==> src/rtl/fifo_arbiter.sv <==
// Round-robin access arbiter for a shared 8-entry FIFO: two writers, one reader,
// at most one FIFO strobe per cycle, local occupancy tracking with refusal pulses.
module fifo_arbiter #(
  parameter int DEPTH = 8,
  parameter int DW    = 32,
  parameter int CW    = 4
) (
  input  logic          clk,
  input  logic          reset,
  input  logic          wr_req0,
  input  logic          wr_req1,
  input  logic [DW-1:0] wr_data0,
  input  logic [DW-1:0] wr_data1,
  input  logic          rd_req,
  output logic          wr_gnt0,
  output logic          wr_gnt1,
  output logic          rd_gnt,
  output logic          fifo_wr_en,
  output logic          fifo_rd_en,
  output logic [DW-1:0] fifo_din,
  output logic [CW-1:0] occupancy,
  output logic          full,
  output logic          empty,
  output logic          wr_err,
  output logic          rd_err,
  output logic [1:0]    head_state
);

  // Handshake: a request is a level held by the requester; the matching grant is a
  // one-cycle registered pulse, and the requester drops its request in that cycle.
  // A request still high in the grant cycle is masked, so it is never granted twice.

  typedef enum logic [1:0] {
    HEAD_W0 = 2'd0,
    HEAD_W1 = 2'd1,
    HEAD_R  = 2'd2
  } head_t;

  head_t head_q, head_d;

  logic elig_w0, elig_w1, elig_r;
  logic sel_w0, sel_w1, sel_r;
  logic wr_err_d, rd_err_d;

  assign full       = (occupancy == CW'(DEPTH));
  assign empty      = (occupancy == '0);
  assign head_state = head_q;

  assign elig_w0 = wr_req0 & ~wr_gnt0 & ~full;
  assign elig_w1 = wr_req1 & ~wr_gnt1 & ~full;
  assign elig_r  = rd_req  & ~rd_gnt  & ~empty;

  // Refusals look only at unmasked requests against the current occupancy.
  assign wr_err_d = ((wr_req0 & ~wr_gnt0) | (wr_req1 & ~wr_gnt1)) & full;
  assign rd_err_d = rd_req & ~rd_gnt & empty;

  always_comb begin
    sel_w0 = 1'b0;
    sel_w1 = 1'b0;
    sel_r  = 1'b0;
    head_d = head_q;
    case (head_q)
      HEAD_W0: begin
        if (elig_w0)      sel_w0 = 1'b1;
        else if (elig_w1) sel_w1 = 1'b1;
        else if (elig_r)  sel_r  = 1'b1;
      end
      HEAD_W1: begin
        if (elig_w1)      sel_w1 = 1'b1;
        else if (elig_r)  sel_r  = 1'b1;
        else if (elig_w0) sel_w0 = 1'b1;
      end
      default: begin
        if (elig_r)       sel_r  = 1'b1;
        else if (elig_w0) sel_w0 = 1'b1;
        else if (elig_w1) sel_w1 = 1'b1;
      end
    endcase
    if (sel_w0)      head_d = HEAD_W1;
    else if (sel_w1) head_d = HEAD_R;
    else if (sel_r)  head_d = HEAD_W0;
  end

  always_ff @(posedge clk) begin
    if (reset) begin
      head_q     <= HEAD_W0;
      wr_gnt0    <= 1'b0;
      wr_gnt1    <= 1'b0;
      rd_gnt     <= 1'b0;
      fifo_wr_en <= 1'b0;
      fifo_rd_en <= 1'b0;
      fifo_din   <= '0;
      occupancy  <= '0;
      wr_err     <= 1'b0;
      rd_err     <= 1'b0;
    end else begin
      head_q     <= head_d;
      wr_gnt0    <= sel_w0;
      wr_gnt1    <= sel_w1;
      rd_gnt     <= sel_r;
      fifo_wr_en <= sel_w0 | sel_w1;
      fifo_rd_en <= sel_r;
      wr_err     <= wr_err_d;
      rd_err     <= rd_err_d;
      if (sel_w0) fifo_din <= wr_data0;
      else if (sel_w1) fifo_din <= wr_data1;
      if (sel_w0 | sel_w1) occupancy <= occupancy + CW'(1);
      else if (sel_r) occupancy <= occupancy - CW'(1);
    end
  end

endmodule

==> config.mk <==
export PLATFORM = ihp-sg13g2
export DESIGN_NAME = fifo_arbiter
export DESIGN_NICKNAME = d
export VERILOG_FILES = /design/src/rtl/fifo_arbiter.sv
export SDC_FILE = /design/constraint.sdc
export NUM_CORES = 1
export LEC_CHECK = 0
export BUFFER_PORTS_ARGS = -buffer_cell sg13g2_buf_2
export CORE_UTILIZATION = 40
export CTS_CLUSTER_DIAMETER = 60
export DETAILED_ROUTE_END_ITERATION = 12
export PLACE_DENSITY = 0.71
export SLEW_MARGIN = 20
export SYNTH_ARGS = -nofsm -noshare
export SYNTH_HDL_FRONTEND = slang
export SYNTH_SLANG_ARGS = --single-unit
==> constraint.sdc <==
create_clock -name clk -period 1.5 [get_ports clk]
set_input_delay 0.375 -clock clk [delete_from_list [all_inputs] [get_ports clk]]
set_output_delay 0.375 -clock clk [all_outputs]
set_load 0.02 [all_outputs]
==> flow_summary.toml, run 1 <==
[status]
outcome = "finished, final reports clean"

[power_and_ir_drop]
leakage_uw = 0.3513
seqPwrFrac = 0.451
switchingPower_uw = 1446
p_comb_frac = 0.445
swShare = 0.3055
clockPowerShare = 0.104
power_uw = 4733
powerDensity_nw_per_um2 = 741.0
internal-power_uw = 3287
peakVddDrop_uv = 7751

[routing]
drt_first_pass_iters = 4
wirelength_um = 10280
drt_iter0_markers = 131
wl_metal2_um = 6150
wl_per_cell_um = 23.25
routed.top_layer = "Metal4"
route.metal3.wl_um = 4045
viasPerCell = 4.968
ant_nets = 0
num_vias = 2196
dr_wl_metal4_um = 82
drc_errors = 0

[yosys]
yosys.area_share.simple = 0.2880
ys_seq_area_frac = 0.4526
netlist.area_leader.share = 0.4526
synth_flop_cell = "dfrbpq_1"
syn_avg_cell_area_um2 = 18.83
synth_area_leader_cell = "dfrbpq_1"
ys_top_cells_by_area = "dfrbpq_1 (45%), mux2_1 (12%), nor3_2 (10%)"
synth_mux_area_frac = 0.1219
synth_comb_area_leader = "simple AND/OR/NAND/NOR gates"
synth-seq-cells = 44
synth_area_um2 = 4763
ys_warn_count = 1
synth_cell_type_count = 33
synth_xor_area_frac = 0.01219
synthCells = 253
synth_compound_area_frac = 0.03998

[critical_path]
r2r_end = "fifo_din[30]"
cp-end-kind = "flop"
worstRegToRegCells = 8
cp-start-kind = "flop"
worstSetupPathType = "reg -> reg"
cp.required_ns = 1.60
rr_startpoint = "occupancy[2]"
crit_start = "occupancy[2]"
crit_path_max_fanout = 8
reg2reg_slack_ns = 0.09
arrival_ns = 1.51

[timing]
setup_ws_ns = 0.08963
setup-violations-final = 0
slew_headroom = 0.8840
drv_fanout = 0
fin_skew_ns = 0.006440
hold_viol = 0
fin_hold_ws_ns = 0.2962
slew_viol_final = 0
fin_crit_sh = 0.9402
rsz0062_at_grt = "false"
max_freq_ghz = 0.7090
worst_pin_slew_ns = 0.2908
min_period_ns = 1.410

[clock_tree]
clockBufferDepth = 2
clock-sinks = 44
insertion_delay_ns = 0.23
ctsRootBufferMaster = "buf_4"
htreeDepth = 3
numCtsBuffers = 9
path_clk_slew_ns = 0.05
cts_tree = "built"

[grt]
grt_pass1_vias = 2383
antenna_found_initial = 0
grt_pass1_wl_um = 16210
grt.overflow.total = 0
grt_max_degree = 9
grt.total_usage = 0.06916

[min_path]
hold_path_end = "rd_err"
min_path_cells = 1
min_from = "fifo_rd_en"
hp-class = "reg -> reg"

[floorplanning]
core_um2 = 11480
io_pins = 116
tap_cells = 0
design.die.area_um2 = 20770
start_util = 0.4148
rows = 28
die_x_um = 144.1
die_y_um = 144.1

[cells_and_area]
area_growth_pct = 34.10
design_area_um2 = 6387
regArea_um2 = 2157
fillers = 676
layout-drive-gt1-share = 0.4638
n_antenna_cell = 0
post-route-util = 0.5563
multi_input_area_um2 = 2212
layout.nets = 509

[placed_design]
place.detailed.hpwl_um = 8383
dp_slack_ns = -0.04362
globalplace.congestion = 0.5258
port_buffers = 115
placed_area_um2 = 6200

[flow_run]
maxCapViolations = 0
==> cell usage in the layout (no fill, tap or decap), types with 2 or more instances in the layout <==
cell type  instances
dfrbpq_1          43
buf_8              8
nor3_2            31
buf_1             24
nor2_1            39
nand2_1            8
a21o_1             2
a21oi_1            8
tiehi             44
inv_1              9
nor2_2            30
a22oi_1            3
buf_2            116
buf_4             13
o21ai_1            5
nand4_1            2
nand3_1            4
mux2_1            32
nor3_1             2
xor2_1             3
nand2b_1           2
==> worst max-delay path, cell delays in order, from the launching register on <==
cell	delay [ns]
dfrbpq_2	0.22
or4_1	0.29
and2_2	0.12
o21ai_1	0.12
and3_2	0.20
buf_8	0.10
buf_1	0.10
nor2_2	0.05
nor3_2	0.08
==> state kept, by name (all words and copies together) (netlist names) <==
name / count
wr_gnt1: 1
wr_gnt0: 1
rd_err: 1
wr_err: 1
head_state: 2
fifo_rd_en: 1
fifo_wr_en: 1
occupancy: 4
fifo_din: 32
==> power by group through the flow <==
stage	sequential, uW	combinational (uW)	clock (uW)
6_report	2130	2110	494
5_1_grt	2160	2300	580
4_1_cts	2140	2090	524
3_5_place_dp	2150	2080	0
3_3_place_gp	2150	2050	0
2_1_floorplan	2320	1340	0
==> how the worst max path moves through the flow <==
stage / depth (start not counted) / to / slack, ns
after global routing: 8 / fifo_din[3] / 0.0006
after global placement: 9 / fifo_din[9] / -0.007
final: 8 / fifo_din[30] / 0.09
after detailed placement: 9 / fifo_din[30] / -0.04
after CTS: 8 / fifo_din[30] / 0.009
after floorplan: 9 / fifo_din[0] / 0.17
==> synth_stat cells (2+ instances only) <==
cell / n
inv_1: 5
buf_8: 5
nand2b_1: 2
nor3_2: 30
a21oi_1: 8
dfrbpq_1: 44
a22oi_1: 3
buf_4: 4
a21o_1: 2
nand4_1: 2
nor2_1: 39
nand2_1: 9
buf_16: 3
nor3_1: 3
xor2_1: 3
mux2_1: 32
o21ai_1: 5
nor2_2: 30
buf_1: 7
nand3_1: 4
==> area by class of cell <==
| class | instances | share of cell area |
|---|---|---|
| timing repair buffer | 153 | 0.2378 |
| multi-input combinational | 183 | 0.3463 |
| sequential | 44 | 0.3378 |
| tie | 44 | 0.05000 |
| clock inverter | 4 | 0.003409 |
| inverter | 5 | 0.004261 |
| clock buffer | 9 | 0.02045 |
==> routing by layer <==
| layer | track usage | vias up |
|---|---|---|
| Metal1 | - | 1224 |
| Metal3 | 0.09818 | 19 |
| Metal4 | 0 | 0 |
| Metal5 | 0 | - |
| Metal2 | 0.1900 | 953 |
==> cells by family (layout without fill, tap and decap cells) <==
logic type	count (synthesis)	after routing
multiplexers	32	32
flip-flops	44	44
AND/OR/NAND/NOR	128	128
XOR/XNOR	4	4
AO/OA/AOI/OAI	19	19
other	1	44
buffers and inverters	25	171
==> timing repair <==
item	4_1_cts	5_1_grt
resized for setup	1	3
hold buffers	0	0
endpoints found under the setup margin	2	23
pin swaps	1	1
setup buffers	0	3
==> through the flow <==
stage | setup TNS (ns) | instances
floorplan | 0 | 296
global placement | -0.04780 | 426
detailed placement | -0.4448 | 426
CTS | 0 | 439
global route | 0 | 442
finish | 0 | 442
Note: power is estimated with default switching activity, not from simulation.
==> run 2, diff against run 1 <==
CORE_UTILIZATION = 50   (was 40)
PLACE_DENSITY = 0.85   (was 0.71)
==> run 2 against run 1 <==
Setup slack worse by 0.0042 ns. Register-to-register slack barely moved. Clock power is 1% lower. Design area down 0.37%. Total power down 0.67%. Critical path depth stayed put. Via count increased by 0.82%. Critical endpoint is now fifo_din[25]. First-iteration DRC count is 53% higher. Global-route usage up 0.80 points.
==> flow_summary.toml, run 2 (synthesis gave the netlist of run 1 again) <==
[status]
outcome = "finished, final reports clean"

[floorplanning]
rows = 25
start_util = 0.5198
die_y_um = 132.6
core_um2 = 9163
design.die.area_um2 = 17580
tap_cells = 0
die_x_um = 132.6
io_pins = 116

[routing]
wl_per_cell_um = 22.44
drt_iter0_markers = 201
drc_errors = 0
wl_metal2_um = 6016
num_vias = 2214
dr_wl_metal4_um = 198
drt_first_pass_iters = 4
ant_nets = 0
route.metal3.wl_um = 3751
wirelength_um = 9965
viasPerCell = 4.986

[critical_path]
cp.required_ns = 1.60
worstRegToRegCells = 8
r2r_end = "fifo_din[25]"
reg2reg_slack_ns = 0.09
cp-end-kind = "flop"
worstSetupPathType = "reg -> reg"
rr_startpoint = "occupancy[0]"
cp-start-kind = "flop"
arrival_ns = 1.51
crit_path_max_fanout = 8

[flow_run]
maxCapViolations = 0

[cells_and_area]
area_growth_pct = 33.60
design_area_um2 = 6363
layout_common_cells = "buf_2 (117), tiehi (44), dfrbpq_1 (41)"
fillers = 436
n_antenna_cell = 0
layoutNonFillerInstCount = 444
top_register = "fifo_din"
regArea_um2 = 2161
post-route-util = 0.6945
layout.nets = 511
final_common_cell = "buf_2"
layout-drive-gt1-share = 0.4662
multi_input_area_um2 = 2215
largest_reg_flops = 32

[timing]
fin_crit_sh = 0.9431
slew_viol_final = 0
min_period_ns = 1.415
drv_fanout = 0
hold_viol = 0
max_freq_ghz = 0.7069
setup-violations-final = 0
slew_headroom = 0.8901
worst_pin_slew_ns = 0.2755
setup_ws_ns = 0.08540
fin_skew_ns = 0.002459

[power_and_ir_drop]
leakage_uw = 0.2195
power_uw = 4701
powerDensity_nw_per_um2 = 738.8
peakVddDrop_uv = 9453

[clock_tree]
cts_tree = "built"
holdBufCountCts = 0
htreeDepth = 3
ctsRootBufferMaster = "buf_4"
numCtsBuffers = 9
path_clk_slew_ns = 0.04
clockBufferDepth = 2
insertion_delay_ns = 0.22
clock-sinks = 44

[placed_design]
place.detailed.hpwl_um = 8145
post-place-cells = 427
placed_area_um2 = 6149
dp_slack_ns = -0.02300
globalplace.congestion = 0.5229
port_buffers = 115

[grt]
grt_pass1_vias = 2323
grt.total_usage = 0.07715
grt.overflow.total = 0
antenna_found_initial = 0
grt_max_degree = 9
grt_pass1_wl_um = 15090

[min_path]
min_from = "fifo_rd_en"
min_path_cells = 1
hold_path_end = "rd_err"
hp-class = "reg -> reg"
run 2: repair_timing:
action	in CTS	in global routing
pin swaps	0	3
endpoints found under the setup margin	1	29
resized for setup	1	8
setup buffers	0	4
run 2: worst max path at each step:
stage,startpoint,end,slack [ns],cells after the start
after floorplan,occupancy[0],fifo_din[0],0.17,9
after global placement,rd_req,fifo_din[8],0.02,9
after detailed placement,rd_req,fifo_din[11],-0.02,9
after CTS,occupancy[1],fifo_din[11],0.0007,8
after global routing,occupancy[0],fifo_din[11],-0.03,8
final,occupancy[0],fifo_din[25],0.09,8
run 2: report_power, final:
| part | total, uW | switching (uW) | internal [uW] |
|---|---|---|---|
| registers | 2150 | 133 | 2020 |
| logic | 2060 | 1050 | 1010 |
| clock network | 488 | 260 | 229 |
| total | 4700 | 1450 | 3250 |
run 2: routing by layer:
layer / GRT usage / up-vias / part of all wire
Metal1: - / 1222 / -
Metal2: 0.2164 / 947 / 0.60
Metal3: 0.1062 / 45 / 0.38
Metal4: 0 / 0 / 0.020
Metal5: 0 / - / 0
run 2: through the flow:
stage	hold slack (ns)	TNS, ns
finish	0.2921	0
global route	0.2905	-0.1589
CTS	0.2989	0
detailed placement	0.2871	-0.02613
global placement	0.2776	0
floorplan	0.3308	0
run 2: area by class of cell:
| type | count | share of cell area |
|---|---|---|
| multi-input combinational | 183 | 0.3482 |
| sequential | 44 | 0.3396 |
| timing repair buffer | 155 | 0.2338 |
| tie | 44 | 0.05019 |
| clock buffer | 9 | 0.02053 |
| inverter | 5 | 0.004277 |
| clock inverter | 4 | 0.003422 |
run 2: worst max-delay path, cell delays in order, from the launching register on:
cell and delay (ns):
dfrbpq_2 0.21, or4_1 0.27, and2_2 0.13, o21ai_1 0.12
and3_1 0.20, buf_8 0.11, buf_1 0.10, nor2_2 0.05
nor3_2 0.08
==> run 3, diff against run 2 <==
ABC_AREA = 1   (was default)
CORE_UTILIZATION = 47   (was 50)
GPL_ROUTABILITY_DRIVEN = 0   (was default)
PLACE_DENSITY = 0.86   (was 0.85)
==> run 3 against run 2 <==
Utilization rose by 1.1 points. Clock skew is 0.0023 ns higher. Sequential power down 6%. Count of clock-buffer cells in the layout stayed put. Sequential share of layout area increased by 5.4 points. Combinational power is 37% lower. Hold slack better by 0.0092 ns. Clock power shrank 3%. Critical path type unchanged. Largest cell class is now sequential cells.
==> flow_summary.toml, run 3 <==
[min_path]
min_from = "reset"
min_path_cells = 2
hold_path_end = "fifo_din[23]"
hp-class = "in -> reg"

[clock_tree]
htreeDepth = 3
clock-sinks = 44
holdBufCountCts = 0
path_clk_slew_ns = 0.04
ctsRootBufferMaster = "buf_4"
insertion_delay_ns = 0.22
numCtsBuffers = 9
clockBufferDepth = 2
cts_tree = "built"

[timing]
fin_skew_ns = 0.004780
slew_headroom = 0.9369
fin_hold_ws_ns = 0.3013
min_period_ns = 1.356
max_freq_ghz = 0.7373
setup-violations-final = 0
worst_pin_slew_ns = 0.1583
fin_crit_sh = 0.9042
rsz0062_at_grt = "false"
drv_fanout = 0
hold_viol = 0
fin_tns_setup_ns = 0
slew_viol_final = 0

[routing]
viasPerCell = 5.070
num_vias = 2114
drc_errors = 0
drt_iter0_markers = 110
wl_per_cell_um = 22.13
wirelength_um = 9230
drt_first_pass_iters = 4
ant_nets = 0

[yosys]
synthCells = 228
synthTopCellsByCount = "dfrbpq_1 (44), a21oi_1 (41), nand2_1 (41)"
ys_warn_count = 1
synth_area_um2 = 3769
synth_area_leader_cell = "dfrbpq_1"
ys_seq_area_frac = 0.5722
netlist.area_leader.share = 0.5722
synth_flop_cell = "dfrbpq_1"
yosysMostFrequentCell = "dfrbpq_1"
synth-seq-cells = 44
synth_cell_type_count = 22
ys_top_cells_by_area = "dfrbpq_1 (57%), a21oi_1 (9.9%), a22oi_1 (9.2%)"
syn_avg_cell_area_um2 = 16.53

[power_and_ir_drop]
peakVddDrop_uv = 6968
power_uw = 3805
powerDensity_nw_per_um2 = 694.4
leakage_uw = 0.1748

[cells_and_area]
final_common_cell = "buf_2"
layout-drive-gt1-share = 0.3597
layout.nets = 484
layout_common_cells = "buf_2 (120), tiehi (44), dfrbpq_1 (43)"
top_register = "fifo_din"
largest_reg_flops = 32
area_growth_pct = 45.40
n_antenna_cell = 0

[grt]
grt_max_degree = 9
use_metal3 = 0.1225
grt_pass1_wl_um = 14150
antenna_found_initial = 0
grt_pass1_vias = 2252
grt.overflow.total = 0
grt_busiest_layer = "Metal2"
grtUsagemetal2 = 0.2169
grt.total_usage = 0.08206
grt_use_metal4 = 0.001227

[floorplanning]
core_um2 = 7762
start_util = 0.4855
design.die.area_um2 = 15510
tap_cells = 0
die_x_um = 124.5
rows = 23
die_y_um = 124.5
io_pins = 116

[critical_path]
r2r_end = "fifo_din[17]"
worstRegToRegCells = 12
critical-path-max-stage-delay_ns = 0.20
reg2reg_slack_ns = 0.14
cp.required_ns = 1.59
cp-start-kind = "flop"
crit_path_max_fanout = 7
path_cells = "inv_1 > nand3_1 > nand2_1 > nor2b_1 > inv_1 > nand2_2 > nand2_2 > inv_2 > buf_1 > buf_2 > nand2_1 > a21oi_1"
cp-end-kind = "flop"
arrival_ns = 1.45
cp_slowest_cell = "dfrbpq_1"
rr_startpoint = "occupancy[3]"
worstSetupPathType = "reg -> reg"

[status]
outcome = "finished, final reports clean"

[flow_run]
maxCapViolations = 0

[placed_design]
port_buffers = 115
place.detailed.hpwl_um = 7833
## run 3: cell types whose count changed in the layout (fill, tap and decap cells not counted), sizes merged, moves of 3 or more
cell   previous run  this run
nand2             9        48
xor2              3         0
a22oi             3        32
a21oi             8        42
nor3             33         2
inv               9        18
nor2             69        11
buf             164       157
mux2             32         0
nor2b             2         5
## run 3: logic make-up (layout without fill, tap and decap cells)
kind of cell / Yosys count / in the layout / synth area share
AOI/OAI and AO/OA: 78 / 78 / 0.2044
xor gates and xnor gates: 3 / 3 / 0.01156
buffers and inverters: 29 / 175 / 0.05105
DFF: 44 / 44 / 0.5722
other: 1 / 44 / 0.001926
and+or+nand+nor: 73 / 73 / 0.1589
## run 3: metal layers
| metal | up-vias | wire (um) |
|---|---|---|
| Metal1 | 1151 | - |
| Metal2 | 930 | 5200 |
| Metal3 | 33 | 3855 |
| Metal4 | 0 | 173 |
| Metal5 | - | 0 |
## run 3: worst max path at each step
| stage | startpoint | to | slack, ns | cells past startpoint |
|---|---|---|---|---|
| finish | occupancy[3] | fifo_din[17] | 0.14 | 12 |
| global route | occupancy[3] | occupancy[3] | 0.008 | 14 |
| CTS | occupancy[2] | fifo_din[24] | 0.09 | 10 |
| detailed placement | rd_req | fifo_din[28] | 0.008 | 13 |
| global placement | wr_req1 | fifo_din[22] | 0.05 | 10 |
| floorplan | wr_req1 | occupancy[3] | 0.15 | 13 |
## run 3: repair_timing
item                                    in CTS  in global routing
setup buffers                                0                  0
hold endpoints to repair                     0                  0
resized for setup                            0                  3
endpoints found under the setup margin       0                 25
## run 3: layout make-up
class	instances	area, um2
Tie cell	44	319.3
Clock inverter	4	21.77
Sequential cell	44	2157
Clock buffer	9	130.6
Timing Repair Buffer	148	1355
Fill cell	391	2283
Multi-Input combinational cell	154	1413
Inverter	14	81.65
## run 3: power by group
part	internal [uW]	switching, uW
Clock	228	244
Combinational	553	748
Sequential	1930	97.9
## run 3: stage by stage
stage	std cells	area (um2)	utilization	setup WS (ns)
after floorplan	271	4081	-	0.1521
after global placement	404	5322	0.6856	0.05339
after detailed placement	404	5322	0.6856	0.007978
after CTS	417	5474	0.7052	0.08734
after global routing	417	5479	0.7059	0.007595
final	417	5479	0.7059	0.1438
## run 3: critical path, delay by kind of cell (launching register included)
| kind | cells | cell delay, ns |
|---|---|---|
| flip-flops | 1 | 0.20 |
| AO/OA/AOI/OAI | 1 | 0.10 |
| AND/OR/NAND/NOR | 6 | 0.50 |
| buffers and inverters | 5 | 0.43 |
